[config.mk]
export PLATFORM = ihp-sg13g2
export DESIGN_NAME = udsp_frame_io
export DESIGN_NICKNAME = d
export VERILOG_FILES = /design/src/rtl/udsp_frame_io.sv
export SDC_FILE = /design/constraint.sdc
export NUM_CORES = 1
export LEC_CHECK = 0
export BUFFER_PORTS_ARGS = -buffer_cell sg13g2_buf_4
export CORE_MARGIN = 24
export CORE_UTILIZATION = 57
export CTS_CLUSTER_SIZE = 5
export DETAILED_ROUTE_END_ITERATION = 16
export PLACE_DENSITY = 0.85
export SKIP_LAST_GASP = 1
export SYNTH_ARGS = -nofsm -noshare
export SYNTH_HDL_FRONTEND = slang
export SYNTH_SLANG_ARGS = --single-unit
[constraint.sdc]
create_clock -name clk -period 2.2 [get_ports clk]
set_input_delay 0.22 -clock clk [delete_from_list [all_inputs] [get_ports clk]]
set_output_delay 0.22 -clock clk [all_outputs]
set_load 0.05 [all_outputs]
[src/rtl/udsp_frame_io.sv]
// Frame sequencer for the uDSP core: load input samples into data memory,
// run the core for a fixed budget, then stream the output segment back out.
module udsp_frame_io #(
  parameter int DAW         = 10,
  parameter int DWW         = 36,
  parameter int SW          = 24,
  parameter int NUM_IN      = 8,
  parameter int NUM_OUT     = 8,
  parameter int IN_BASE     = 0,
  parameter int OUT_BASE    = 128,
  parameter int PROG_CYCLES = 516
) (
  input  logic           clk,
  input  logic           reset,
  input  logic [SW-1:0]  in_data,
  input  logic           in_valid,
  output logic           in_ready,
  output logic [SW-1:0]  out_data,
  output logic           out_valid,
  input  logic           out_ready,
  output logic           dsp_start,
  output logic [DAW-1:0] io_addrW,
  output logic [DWW-1:0] io_dataW,
  output logic           io_writeEn,
  output logic [DAW-1:0] io_addrR,
  input  logic [DWW-1:0] io_dataR,
  output logic [15:0]    frame_count
);
  localparam int CW  = DAW + 1;
  localparam int RCW = $clog2(PROG_CYCLES + 1);

  typedef enum logic [1:0] {LOAD, RUN, DRAIN} state_t;

  state_t         state_q, state_d;
  logic [CW-1:0]  in_k, rd_k, out_k;
  logic [RCW-1:0] run_cnt;
  logic           load_done, first_rd, rd_pend;
  logic [DAW-1:0] addr_q, rd_addr;
  logic [SW-1:0]  out_q;
  logic           hs_in, hs_out, in_last, out_last, rd_issue;
  logic           unused_low;

  assign hs_in    = (state_q == LOAD) && in_valid && in_ready;
  assign hs_out   = (state_q == DRAIN) && out_valid && out_ready;
  assign in_last  = (in_k == CW'(NUM_IN - 1));
  assign out_last = (out_k == CW'(NUM_OUT - 1));
  // First read fires on DRAIN entry; later reads ride on each output handshake.
  assign rd_issue = (state_q == DRAIN) && (first_rd || (hs_out && !out_last));
  assign rd_addr  = DAW'(OUT_BASE) + rd_k[DAW-1:0];
  assign io_addrR = rd_issue ? rd_addr : addr_q;
  assign dsp_start = (state_q != RUN);
  // Fresh RAM data is passed through; a stalled sample is replayed from out_q.
  assign out_data = rd_pend ? io_dataR[DWW-1 -: SW] : out_q;
  assign unused_low = ^io_dataR[DWW-SW-1:0];

  always_comb begin
    state_d = state_q;
    case (state_q)
      LOAD:    if (load_done) state_d = RUN;
      RUN:     if (run_cnt == RCW'(PROG_CYCLES - 1)) state_d = DRAIN;
      DRAIN:   if (hs_out && out_last) state_d = LOAD;
      default: state_d = LOAD;
    endcase
  end

  always_ff @(posedge clk) begin
    if (reset) begin
      state_q     <= LOAD;
      in_ready    <= 1'b0;
      load_done   <= 1'b0;
      in_k        <= '0;
      io_writeEn  <= 1'b0;
      io_addrW    <= '0;
      io_dataW    <= '0;
      run_cnt     <= '0;
      first_rd    <= 1'b0;
      rd_pend     <= 1'b0;
      rd_k        <= '0;
      out_k       <= '0;
      addr_q      <= '0;
      out_q       <= '0;
      out_valid   <= 1'b0;
      frame_count <= '0;
    end else begin
      state_q   <= state_d;
      // The final write lands in an extra LOAD cycle so it commits before the core runs.
      load_done <= hs_in && in_last;
      in_ready  <= (state_d == LOAD) && !(hs_in && in_last);

      io_writeEn <= hs_in;
      if (hs_in) begin
        io_addrW <= DAW'(IN_BASE) + in_k[DAW-1:0];
        io_dataW <= {in_data, {(DWW-SW){1'b0}}};
        in_k     <= in_last ? '0 : in_k + 1'b1;
      end

      run_cnt  <= (state_q == RUN) ? run_cnt + 1'b1 : '0;
      first_rd <= (state_q == RUN) && (state_d == DRAIN);
      rd_pend  <= rd_issue;

      if (rd_issue) addr_q <= rd_addr;
      if (hs_out && out_last) rd_k <= '0;
      else if (rd_issue)      rd_k <= rd_k + 1'b1;
      if (rd_pend) out_q <= io_dataR[DWW-1 -: SW];

      out_valid <= rd_issue || (out_valid && !hs_out);
      if (hs_out) out_k <= out_last ? '0 : out_k + 1'b1;
      if (hs_out && out_last) frame_count <= frame_count + 16'd1;
    end
  end
endmodule

==> After elaboration in Yosys (flattened, before gate mapping) <==
Cells that the tools add are included.
{ "totals": {"elab_cells": 58, "mem_bits_ro": 0, "latch_bits": 0, "n_memories": 0, "in_bits": 64, "ff_bits": 135, "output_inout_bits": 100, "ramBits": 0} }
{ "classes": {"div": 0, "n_lt_le_gt_ge": 0, "shift": 0, "bitwise": 1, "mux": 8, "add_sub_neg": 6, "eq_ne": 7, "n_reduce_logical": 20, "multipliers": 0} }
{ "op_table": {"columns": ["operator", "count"], "rows": [
  ["adder 11 x 1 -> 11 bit (second input constant)", 3],
  ["2-to-1 mux 24 bit", 1],
  ["== test 11 x 3 -> 1 bit (second input constant)", 2],
  ["2-to-1 mux 11 bit", 2],
  ["adder 16 x 1 -> 16 bit (second input constant)", 1],
  ["logical AND 1 bit", 11],
  ["adder 10 x 1 -> 10 bit (second input constant)", 1],
  ["adder 8 x 10 -> 10 bit (first input constant)", 1],
  ["== test 10 bit (second input constant)", 1],
  ["2-to-1 mux 10 bit", 1],
  ["2-to-1 mux 2 bit", 3],
  ["one-hot mux 2 bit (3 select lines)", 1],
  ["== test 2 bit (second input constant)", 2],
  ["zero test 2 bit", 2],
  ["OR reduction 2 bit", 2],
  ["zero test 1 bit", 3],
  ["== test 2 x 1 -> 1 bit (second input constant)", 1],
  ["logical OR 1 bit", 2],
  ["!= test 2 x 1 -> 1 bit (second input constant)", 1],
  ["NOT 1 bit", 1]
]} }

==> Depth between registers and ports, before layout <==
Gate-level depths: netlist (run 1).
{ "logic_depth": {"word_depth": 8, "ltp_mapped": 9, "depth_no_buf": 5} }

==> Worst setup path after synthesis (run 1) <==
No wires, ideal clock.
{ "synth_timing": {"path_kind": "reg-to-output", "start": "register out_valid", "end": "output io_addrR[7]", "arrival_time_ns": 1.193, "path_stages_with_launch": 9, "required_time_ns": 1.980, "setup_slack_ns": 0.787, "path_buffers": 3, "cell_sequence": "dfrbpq_1 > and2_1 > and2_1 > buf_8 > a22oi_1 > buf_8 > buf_16 > nand2_1 > nand2_1"} }
{ "synth_via": {"elab_chain_cells": 6} }
{ "synth_lines": {"columns": ["item", "line_no", "source"], "rows": [
  ["start: declaration", "19", "output logic out_valid,"],
  ["start signal: assignment", "106", "out_valid <= rd_issue || (out_valid && !hs_out);"],
  ["logical AND 1 bit (2 in series)", "44", "assign hs_out = (state_q == DRAIN) && out_valid && out_ready;"],
  ["logical AND 1 bit", "48", "assign rd_issue = (state_q == DRAIN) && (first_rd || (hs_out && !out_last));"],
  ["logical OR 1 bit", "48", null],
  ["logical AND 1 bit", "48", null],
  ["2-to-1 mux 10 bit", null, null],
  ["end: declaration", "25", "output logic [DAW-1:0] io_addrR,"]
]} }
No other way between the ends.

==> Worst setup path after layout (run 1) <==
{ "layout_timing": {"start": "register out_k[3]", "end": "output io_addrR[9]"} }
{ "layout_via": {"elab_chain_cells": 6} }
{ "layout_lines": {"columns": ["item", "line_no", "source"], "rows": [
  ["start: declaration", "35", "logic [CW-1:0] in_k, rd_k, out_k;"],
  ["start signal: assignment", "107", "if (hs_out) out_k <= out_last ? '0 : out_k + 1'b1;"],
  ["== test 11 x 3 -> 1 bit", "46", "assign out_last = (out_k == CW'(NUM_OUT - 1));"],
  ["zero test 1 bit", "48", null],
  ["logical AND 1 bit", "48", null],
  ["logical OR 1 bit", "48", null],
  ["logical AND 1 bit", "48", null],
  ["2-to-1 mux 10 bit", null, null]
]} }
No other way between the ends.

==> summary.md, run 1 <==
| Metric | Value |
|---|---|
| Comb pwr share | `3.4%` |
| Post-Syn Area | `0.01131 sq mm` |
| Power dissipated by switching net loads | `0.001028 W` |
| Worst-path cell with the longest stage delay | `nor4_2` |
| Wire length of the first global-routing pass | `34,910 um` |
| Crit path launch type | `flop` |
| Maximum buffer depth of the clock tree | `3` |
| Dominant synthesized flop cell | `dfrbpq_1` |
| Post-DR wirelength/cell | `23.86 um` |
| Vias in the first global route | `5,100` |
| Estimated wirelength of the detail-placed design | `16,770 um` |
| Rel. slew slack | `87.61%` |
| Post-synth cell types | `35` |
| Antenna fix cells | `0` |
| Number of nets in the layout | `993` |
| Antenna violations before repair | `0` |
| Number of synthesized register bits | `134` |
| Number of placed instances, taps included | `872` |
| DRC violation count after routing | `0` |
| Detail Route Antenna Nets | `0` |
| Pwr per Cell Area | `418.5 mW/mm^2` |
| Register area | `0.006565 sq mm` |
| Die height | `188.9 um` |
| Layout Skew | `0.01580 ns` |
| Clock Power Share | `46.0%` |
| Number of vias per cell | `5.118` |
| Area occupied by multi-input gates | `0.004208 sq mm` |
| First-pass iteration count of the detailed router | `4` |
| Leak | `346.6 nW` |
| Unrepaired setup endpoints after global routing | `no` |
| Cell class contributing the biggest share of worst-path delay | `simple AND/OR/NAND/NOR gates` |
| Internal Power | `0.005571 W` |
| Area share of the largest cell type after synthesis | `58.04%` |
| H-tree lvl count | `5` |
| Core box area | `0.01914 sq mm` |
| Cell with the most instances on the worst path | `buf_2` |
| Result of the run | `finished, violations left` |
| Worst Max-Slew Pin Slew | `0.3106 ns` |
| Clock root buffer | `buf_8` |
| Global Route Usage Sum | `8.485%` |
| CTS resizes | `0` |
| Crit end category | `output port` |
| Row Count | `36` |
| Area after DPL | `0.01417 sq mm` |
| Net switching share of the total power | `15.57%` |
| IO Pins | `164` |
| Count of yosys warnings during synthesis | `1` |
| Taps Inserted | `0` |
| Clock Pin Slew Worst Setup and Hold Paths | `0.03 ns` |
| Mean post-synth cell area | `18.76 sq um` |
| CTS tree | `done` |
| DRT Metal2 WL | `13,730 um` |
| Sequential share of power | `50.6%` |
| Final critical path time including I/O delays and setup | `2.026 ns` |
| Final Cell Area | `0.01577 sq mm` |
| Initial cell density of the core | `59.10%` |
| Type of the most critical hold path | `input pin to flop` |
| Crit-path cells | `nor4_2, nand3_1, a22oi_1, buf_2, buf_2, mux2_1, buf_4` |
| Most common cell after layout, fill and taps aside | `buf_4` |
| Total power of the final layout | `0.006599 W` |
| Cell types occupying the most area after synthesis | `dfrbpq_1, nand2_1, xor2_1` |
| Final cell count without fillers | `933` |
| Sum Neg Setup Slack | `0 ns` |
| Worst supply voltage drop on vdd | `11.44 mV` |
| Die width | `188.9 um` |
| Metal3 wire length | `8286 um` |
| Total of buffers placed on input and output ports | `139` |
| Biggest cell delay along the critical path | `0.24 ns` |
| Insertion delay to the later sink of the worst-skew pair | `0.37 ns` |
| Post-route setup slack | `0.1739 ns` |
| Worst EP required | `1.98 ns` |
| Failing checks | `max-fanout violations` |
| Number of max-fanout violations in the final report | `1` |
| Maximum Capacitance Violations | `0` |
| DP Worst Slack | `0.4812 ns` |
| Vias post-DR | `4,775` |
| Total overflow reported by the global router | `0` |
| Number of max-slew violations in the final report | `0` |
| Endpoints failing hold | `0` |
| Number of design-rule violations left by the first detailed-router iteration | `241` |
| Total setup violations reported at the end of the flow | `0` |
| Maximum number of pins on one net before global-route repair | `17` |
| Synth-to-Final Area Change | `39.40%` |
| Setup CP Type | `flop to output port` |
| Data arrival time at the worst-slack endpoint | `1.81 ns` |
| Final clock period utilization by the worst path | `92.10%` |
| Die outline area | `0.03567 sq mm` |
| Number of buffers created by CTS | `49` |
| Maximum net fanout on the critical path | `8` |
| Syn Inst Count | `603` |
| Worst path buffer plus inverter count | `3` |
| Sum of routed wire length over all layers | `22,260 um` |
| Achievable frequency | `493.6 MHz` |
| Wire length on Metal4 | `215 um` |
| Cell taking the most area after synthesis | `dfrbpq_1` |
| Final GP Congestion | `0.5349` |
| Filler cell count | `680` |
| Fraction of layout cells with a size suffix above 1 | `22.08%` |
| Part of the Yosys area used for sequential elements | `58.04%` |
| Most used cells in the layout excluding fill and tap cells | `buf_4, dfrbpq_1, tiehi` |
| CTS Sinks | `134` |
synthesized netlist by cell type (7+ instances only):
library cell,n
dfrbpq_1,134
nand2_1,96
nor2_1,61
a21oi_1,42
xor2_1,39
buf_1,37
nor2b_1,31
mux2_1,28
nand3_1,16
xnor2_1,16
nand4_1,15
and2_1,11
buf_2,9
and3_1,8
nor4_1,8
inv_1,7
cell type report:
class                   instances  area share (%)
multi-input cells             408           26.69
inverters                       7          0.2417
repair buffers                183           14.97
flip-flops and latches        134           41.63
clock buffers                  49           9.540
clock inverters                 6          0.2071
tie cells                     146           6.720
power by group through the flow:
stage | clock (W) | combinational (W) | sequential [W]
4_1_cts | 0.00307 | 0.000217 | 0.00334
3_5_place_dp | 0 | 0.000214 | 0.00336
3_3_place_gp | 0 | 0.000211 | 0.00336
6_report | 0.00304 | 0.000223 | 0.00334
2_1_floorplan | 0 | 0.0000915 | 0.00340
5_1_grt | 0.00320 | 0.000244 | 0.00334
through the flow:
step / hold WS (ns) / util [%]
floorplan: 0.2777 / -
global placement: 0.2896 / 74.02
detailed placement: 0.2949 / 74.02
CTS: 0.01140 / 82.14
global route: 0.0001169 / 82.39
finish: 0.02429 / 82.39
final timing paths:
check,startpoint,endpoint,slack [ns],depth (start not counted)
worst min-delay path,in_data[9],io_dataW[21],0.02,3
worst min register to register,io_addrW[6],io_addrW[6],0.30,2
worst max-delay path,out_k[3],io_addrR[9],0.17,7
worst max register to register,out_k[3],addr_q[4],0.68,7
logic make-up (layout without fill, tap and decap cells):
family                    count (synthesis)  in the layout  synth area share [%]
other                                     2            146                0.1283
buffers and inverters                    59            245                 4.636
DFF                                     134            134                 58.04
and+or+nand+nor                         273            273                 20.98
AOI/OAI and AO/OA                        48             48                 3.962
muxes                                    32             32                 5.197
xor gates and xnor gates                 55             55                 7.058
state kept, by name (all words and copies together) (netlist names), 2 cells and up:
| name | count |
|---|---|
| in_k | 11 |
| frame_count | 16 |
| run_cnt | 10 |
| rd_k | 10 |
| io_dataW | 24 |
| addr_q | 10 |
| out_k | 11 |
| out_q | 24 |
| io_addrW | 10 |
| state_q | 2 |
tightest hold or removal path: stages:
cell	delay, ns
buf_4	0.06
nand2_1	0.03
a21oi_1	0.05
timing repair:
item                       in CTS  in global routing
hold endpoints to repair        2                  1
hold buffers                    1                  1
setup endpoints to repair       0                  7
setup buffers                   0                  4
layer usage:
metal / global-route usage (%) / part of all wire [%] / vias up
Metal2: 24.17 / 62 / 2133
Metal1: - / - / 2593
Metal4: 0.09896 / 0.97 / 5
Metal5: 0 / 0.16 / -
Metal3: 11.18 / 37 / 44
(Power assumes the default switching activity.)
==> run 2, diff against run 1 <==
--- a/config.mk
+++ b/config.mk
@@ -5,12 +5,14 @@
 export SDC_FILE = /design/constraint.sdc
 export NUM_CORES = 1
 export LEC_CHECK = 0
+export ABC_CLOCK_PERIOD_IN_PS = 2250
 export BUFFER_PORTS_ARGS = -buffer_cell sg13g2_buf_4
+export CAP_MARGIN = 20
 export CORE_MARGIN = 24
-export CORE_UTILIZATION = 57
+export CORE_UTILIZATION = 54
 export CTS_CLUSTER_SIZE = 5
 export DETAILED_ROUTE_END_ITERATION = 16
-export PLACE_DENSITY = 0.85
+export PLACE_DENSITY = 0.81
 export SKIP_LAST_GASP = 1
 export SYNTH_ARGS = -nofsm -noshare
 export SYNTH_HDL_FRONTEND = slang
==> constraint.sdc (replaced) <==
create_clock -name clk -period 2.25 [get_ports clk]
set_input_delay 0.225 -clock clk [delete_from_list [all_inputs] [get_ports clk]]
set_output_delay 0.225 -clock clk [all_outputs]
set_load 0.05 [all_outputs]
==> run 2 against run 1 <==
Largest cell class unchanged. Flip-flop and latch count unchanged. The run still ends with max-fanout violations unresolved. Largest power group unchanged. First-iteration DRC count decreased by 17%. Cell count decreased by 0.11%. Cell area decreased by 0.16%.
==> summary.md, run 2 (synthesized netlist as in run 1, its figures left out) <==
| Metric | Value |
|---|---|
| H-tree lvl count | `5 (unchanged)` |
| Rel. slew slack | `87.50% (-0.12 points)` |
| Post-route core utilization | `77.90% (-4.5 points)` |
| Maximum buffer depth of the clock tree | `3 (unchanged)` |
| Filler cell count | `803 (+18%)` |
| Top Registers | `io_dataW: 24 flops, out_q: 24 flops, frame_count: 16 flops` |
| Leak | `407.6 nW (+18%)` |
| Depth of the worst register-to-register path | `7 (unchanged)` |
| DRT Metal2 WL | `13,840 um (+0.87%)` |
| Metal3 wire length | `8312 um (+0.31%)` |
| Clock root buffer | `buf_8` |
| Maximum net fanout on the critical path | `8 (unchanged)` |
| Worst reg2reg startpoint | `state_q[1]` |
| Number of design-rule violations left by the first detailed-router iteration | `201 (-17%)` |
| Vias post-DR | `4,769 (-0.13%)` |
| Crit Reg-Reg Endpoint | `frame_count[15]` |
| Insertion delay to the later sink of the worst-skew pair | `0.36 ns (about the same)` |
| Global Route Usage Sum | `8.188% (-0.30 points)` |
| Core box area | `0.02021 sq mm (+5.6%)` |
| Worst-path cell with the longest stage delay | `nand3_1` |
| Number of max-slew violations in the final report | `0 (unchanged)` |
| Sum of routed wire length over all layers | `22,420 um (+0.69%)` |
| Total of buffers placed on input and output ports | `139 (unchanged)` |
| Worst reg-to-reg setup slack | `0.65 ns (-0.03 ns)` |
| Endpoints failing hold | `0 (unchanged)` |
| First-pass iteration count of the detailed router | `4 (unchanged)` |
| CTS Sinks | `134 (unchanged)` |
| Die width | `192.7 um (+2.0%)` |
| Worst EP required | `2.03 ns (+0.05 ns)` |
| Most used cells in the layout excluding fill and tap cells | `buf_4, dfrbpq_1, tiehi` |
| Pwr per Cell Area | `410.5 mW/mm^2 (-1.9%)` |
| IO Pins | `164 (unchanged)` |
| Startpoint of the worst hold path | `reset` |
| Data arrival time at the worst-slack endpoint | `1.82 ns (about the same)` |
| Die height | `192.7 um (+2.0%)` |
| Cell with the most instances on the worst path | `buf_2` |
| Crit end category | `output port` |
| Fraction of layout cells with a size suffix above 1 | `22.10% (+0.024 points)` |
| Setup CP Type | `flop to output port` |
| Antenna fix cells | `0 (unchanged)` |
| Result of the run | `finished, violations left` |
| Biggest cell delay along the critical path | `0.26 ns (+0.02 ns)` |
| Antenna violations before repair | `0 (unchanged)` |
| Number of nets in the layout | `992 (-0.10%)` |
| Achievable frequency | `487.8 MHz` |
| Number of buffers created by CTS | `49 (unchanged)` |
| Wire length on Metal4 | `255 um (+19%)` |
| Layout Skew | `0.005332 ns (-0.01047 ns)` |
| Failing checks | `max-fanout violations` |
| Sum Neg Setup Slack | `0 ns (unchanged)` |
| Initial cell density of the core | `55.98% (-3.1 points)` |
| Detail Route Antenna Nets | `0 (unchanged)` |
| Worst supply voltage drop on vdd | `8.842 mV (-23%)` |
| DRC violation count after routing | `0 (unchanged)` |
| Type of the most critical hold path | `input pin to flop` |
| Final GP Congestion | `0.5088 (-4.9%)` |
| Wire length of the first global-routing pass | `34,620 um (-0.82%)` |
| Estimated wirelength of the detail-placed design | `17,170 um (+2.3%)` |
| Vias in the first global route | `5,122 (+0.43%)` |
| Crit path launch type | `flop` |
| Worst Max-Slew Pin Slew | `0.3135 ns (+0.002888 ns)` |
| Die outline area | `0.03714 sq mm (+4.1%)` |
| Clock Pin Slew Worst Setup and Hold Paths | `0.02 ns (about the same)` |
| Number of vias per cell | `5.117 (about the same)` |
| Row Count | `37 (+2.8%)` |
| Taps Inserted | `0 (unchanged)` |
| Most common cell after layout, fill and taps aside | `buf_4` |
| Synth-to-Final Area Change | `39.17%` |
| CTS tree | `done` |
| Maximum number of pins on one net before global-route repair | `17 (unchanged)` |
| Crit-path cells | `nor4_2, nand3_1, a22oi_1, buf_2, buf_2, mux2_1, buf_4` |
| Post-DR wirelength/cell | `24.05 um (+0.80%)` |
| Worst Hold Path EP | `out_k[5]` |
| Final critical path time including I/O delays and setup | `2.050 ns` |
| Count of hold-fix buffers inserted at cts | `0 (-1)` |
| Total overflow reported by the global router | `0 (unchanged)` |
| Final clock period utilization by the worst path | `91.11%` |
| Maximum Capacitance Violations | `0 (unchanged)` |
| Number of max-fanout violations in the final report | `1 (unchanged)` |
| Total setup violations reported at the end of the flow | `0 (unchanged)` |
| Unrepaired setup endpoints after global routing | `no` |
| Worst Hold Path Cells | `2 (-1)` |
-- run 2: how the worst max path moves through the flow --
stage                   start          end  slack (ns)  depth (start not counted)
floorplan           out_valid  io_addrR[7]        0.83                          8
global placement     out_k[7]  io_addrR[4]        0.48                          6
detailed placement   out_k[7]  io_addrR[2]        0.42                          6
CTS                  out_k[7]  io_addrR[2]        0.03                          6
global route         out_k[7]  io_addrR[2]        0.06                          7
finish               out_k[7]  io_addrR[1]        0.20                          7
-- run 2: final cells by class --
| type | count | area (sq um) | area share, % |
|---|---|---|---|
| sequential | 134 | 6565 | 41.70 |
| multi-input combinational | 408 | 4208 | 26.73 |
| timing repair buffer | 182 | 2335 | 14.83 |
| clock buffer | 49 | 1504 | 9.555 |
| tie | 146 | 1060 | 6.731 |
| inverter | 7 | 38.10 | 0.2420 |
| clock inverter | 6 | 32.66 | 0.2075 |
-- run 2: where the power goes --
part	switching, W	total (W)	internal (W)
Combinational	0.000140	0.000218	0.0000777
Sequential	0.00000877	0.00327	0.00326
Clock	0.000869	0.00298	0.00211
-- run 2: timing repair --
action / 4_1_cts / 5_1_grt
setup endpoints to repair: 0 / 7
setup buffers: 0 / 5
resized for setup: 0 / 0
-- run 2: metal layers --
metal	up-vias	global-route usage, %	share of wire, %
Metal2	2116	23.23	62
Metal3	63	10.93	37
Metal5	-	0	0.018
Metal1	2588	-	-
Metal4	2	0	1.1
-- run 2: per-stage QoR --
| step | area, sq um | power (W) | setup slack (ns) | std cells | hold slack [ns] |
|---|---|---|---|---|---|
| floorplan | 12360 | 0.003411 | 0.8322 | 747 | 0.2777 |
| global placement | 14170 | 0.003497 | 0.4772 | 872 | 0.2885 |
| detailed placement | 14170 | 0.003501 | 0.4206 | 872 | 0.2945 |
| CTS | 15700 | 0.006481 | 0.02740 | 927 | 0.01547 |
| global route | 15740 | 0.006633 | 0.06318 | 932 | 0.009113 |
| finish | 15740 | 0.006462 | 0.2000 | 932 | 0.02782 |
-- run 2: worst max-delay path: cells and delay by family (launching register included) --
kind                   cells  cell delay [ns]
flip-flops                 1             0.23
AO/OA/AOI/OAI              1             0.14
AND/OR/NAND/NOR            2             0.49
multiplexers               1             0.20
buffers and inverters      3             0.42
==> run 3, diff against run 2 <==
--- a/config.mk
+++ b/config.mk
@@ -8,6 +8,7 @@
 export ABC_CLOCK_PERIOD_IN_PS = 2250
 export BUFFER_PORTS_ARGS = -buffer_cell sg13g2_buf_4
 export CAP_MARGIN = 20
+export CORE_ASPECT_RATIO = 0.7
 export CORE_MARGIN = 24
 export CORE_UTILIZATION = 54
 export CTS_CLUSTER_SIZE = 5
==> run 3 against run 2 <==
The run still ends with max-fanout violations unresolved. Flip-flop and latch count stayed put. Global-route usage is 0.10 points higher. Routed wire length is 1.7% higher. Sequential power hardly changed. Die area is 0.60% higher. Critical endpoint is now io_addrR[4]. Clock skew is 0.020 ns higher. Maximum frequency is 2.2% lower. Sequential share of layout area hardly changed.
==> summary.md, run 3 (synthesized netlist as in run 1, its figures left out) <==
| Metric | Value |
|---|---|
| Row Count | `31 (-16%)` |
| Total overflow reported by the global router | `0 (unchanged)` |
| Maximum number of pins on one net before global-route repair | `17 (unchanged)` |
| Type of the most critical hold path | `input pin to flop` |
| Area after DPL | `0.01415 sq mm (-0.13%)` |
| Final GP Congestion | `0.5428 (+6.7%)` |
| Most common cell after layout, fill and taps aside | `buf_4` |
| Worst reg-to-reg setup slack | `0.65 ns (about the same)` |
| Sum of routed wire length over all layers | `22,810 um (+1.7%)` |
| Leak | `409.5 nW (+0.46%)` |
| Synth-to-Final Area Change | `39.27% (about the same)` |
| Fraction of layout cells with a size suffix above 1 | `21.96% (-0.14 points)` |
| Clock root buffer | `buf_8` |
| Maximum Capacitance Violations | `0 (unchanged)` |
| Estimated wirelength of the detail-placed design | `17,390 um (+1.3%)` |
| Final clock period utilization by the worst path | `93.18% (+2.1 points)` |
| CTS Sinks | `134 (unchanged)` |
| Die outline area | `0.03737 sq mm (+0.60%)` |
| Vias in the first global route | `5,006 (-2.3%)` |
| Insertion delay to the later sink of the worst-skew pair | `0.38 ns (+0.02 ns)` |
| Pwr per Cell Area | `410.4 mW/mm^2 (about the same)` |
| Crit path launch type | `flop` |
| DRC violation count after routing | `0 (unchanged)` |
| Taps Inserted | `0 (unchanged)` |
| Setup CP Type | `flop to output port` |
| Die height | `169.1 um (-12%)` |
| Final Cell Area | `0.01575 sq mm (about the same)` |
| Final critical path time including I/O delays and setup | `2.096 ns (+0.04647 ns)` |
| Antenna violations before repair | `0 (unchanged)` |
| Wire length of the first global-routing pass | `35,450 um (+2.4%)` |
| Clock Pin Slew Worst Setup and Hold Paths | `0.02 ns (about the same)` |
| Total setup violations reported at the end of the flow | `0 (unchanged)` |
| Layout Skew | `0.02539 ns (+0.02006 ns)` |
| Total of buffers placed on input and output ports | `139 (unchanged)` |
| Worst supply voltage drop on vdd | `16.62 mV (+88%)` |
| Die width | `221.0 um (+15%)` |
| CTS tree | `done` |
| Worst Max-Slew Pin Slew | `0.3081 ns (-0.005404 ns)` |
| Most used cells in the layout excluding fill and tap cells | `buf_4, dfrbpq_1, tiehi` |
| Number of max-slew violations in the final report | `0 (unchanged)` |
| Post-DR wirelength/cell | `24.55 um (+2.1%)` |
| Maximum buffer depth of the clock tree | `3 (unchanged)` |
| DP Worst Slack | `0.4374 ns (+0.01673 ns)` |
| Unrepaired setup endpoints after global routing | `no` |
| First element of the critical path | `out_k[7]` |
| Top Registers | `io_dataW: 24 flops, out_q: 24 flops, frame_count: 16 flops` |
| Achievable frequency | `477.0 MHz (-2.2%)` |
| Number of vias per cell | `5.205 (+1.7%)` |
| Worst reg2reg startpoint | `out_k[7]` |
| Core box area | `0.02025 sq mm (+0.21%)` |
| Worst EP required | `2.03 ns (about the same)` |
| Sum Neg Setup Slack | `0 ns (unchanged)` |
| Antenna fix cells | `0 (unchanged)` |
| Number of max-fanout violations in the final report | `1 (unchanged)` |
| Rel. slew slack | `87.71% (+0.22 points)` |
| Global Route Usage Sum | `8.290% (+0.10 points)` |
| Vias post-DR | `4,835 (+1.4%)` |
| Number of design-rule violations left by the first detailed-router iteration | `258 (+28%)` |
| Failing checks | `max-fanout violations` |
| Number of nets in the layout | `989 (-0.30%)` |
| Detail Route Antenna Nets | `0 (unchanged)` |
| H-tree lvl count | `5 (unchanged)` |
| Endpoints failing hold | `0 (unchanged)` |
| Startpoint of the worst hold path | `in_data[6]` |
| IO Pins | `164 (unchanged)` |
| Maximum net fanout on the critical path | `8 (unchanged)` |
| Result of the run | `finished, violations left` |
| Crit end category | `output port` |
| First-pass iteration count of the detailed router | `4 (unchanged)` |
| Number of buffers created by CTS | `49 (unchanged)` |
| Initial cell density of the core | `55.86% (-0.12 points)` |
| Post-route setup slack | `0.1536 ns (-0.04647 ns)` |
| Data arrival time at the worst-slack endpoint | `1.87 ns (+0.05 ns)` |
==> run 3: cell count changes in the layout (fill, tap and decap cells not counted) <==
cell	before	now
buf_2	3	1
dlygate4sd3_1	0	4
buf_1	40	35
==> run 3: critical path: stages, from the launching register on <==
cell and delay, ns:
dfrbpq_1 0.22, nor4_2 0.23, nand3_1 0.28, a22oi_1 0.24, buf_2 0.21, mux2_2 0.22, buf_4 0.11
==> run 3: worst paths after layout <==
check,end,depth (start not counted)
setup / recovery,io_addrR[4],6
hold / removal,io_dataW[18],3
setup reg to reg,addr_q[4],6
hold reg to reg,io_dataW[20],2
==> run 3: metal layers <==
layer   share of wire (%)  wire length, um  global-route usage, %
Metal3                 36             8192                  10.84
Metal5                  0                0                      0
Metal4                1.9              436                      0
Metal2                 62            14180                  23.76
==> run 3: what timing repair did <==
action / CTS / global route
gates resized for setup: 0 / 1
hold buffers: 0 / 4
hold endpoints to repair: 0 / 4
setup endpoints to repair: 0 / 7
setup buffers: 0 / 0
==> run 3: power breakdown <==
| part | switching [W] | total (W) | internal, W |
|---|---|---|---|
| combinational | 0.000141 | 0.000222 | 0.0000807 |
| clock | 0.000865 | 0.00298 | 0.00211 |
| sequential | 0.00000883 | 0.00327 | 0.00326 |
| total | 0.00101 | 0.00646 | 0.00545 |
==> run 3: through the flow <==
stage	instances	total power [W]	hold WS, ns	utilization, %
after floorplan	747	0.003411	0.2777	-
after global placement	870	0.003496	0.2892	69.87
after CTS	925	0.006476	0.002755	77.46
after detailed placement	870	0.003501	0.2917	69.87
final	929	0.006465	0.02270	77.80
after global routing	929	0.006630	0.003834	77.80
==> run 3: area by class of cell <==
| cell class | count | area (sq um) |
|---|---|---|
| Clock buffer | 49 | 1504 |
| Multi-Input combinational cell | 408 | 4208 |
| Clock inverter | 6 | 32.66 |
| Inverter | 7 | 38.10 |
| Timing Repair Buffer | 179 | 2346 |
| Tie cell | 146 | 1060 |
| Fill cell | 799 | 4496 |
| Sequential cell | 134 | 6565 |
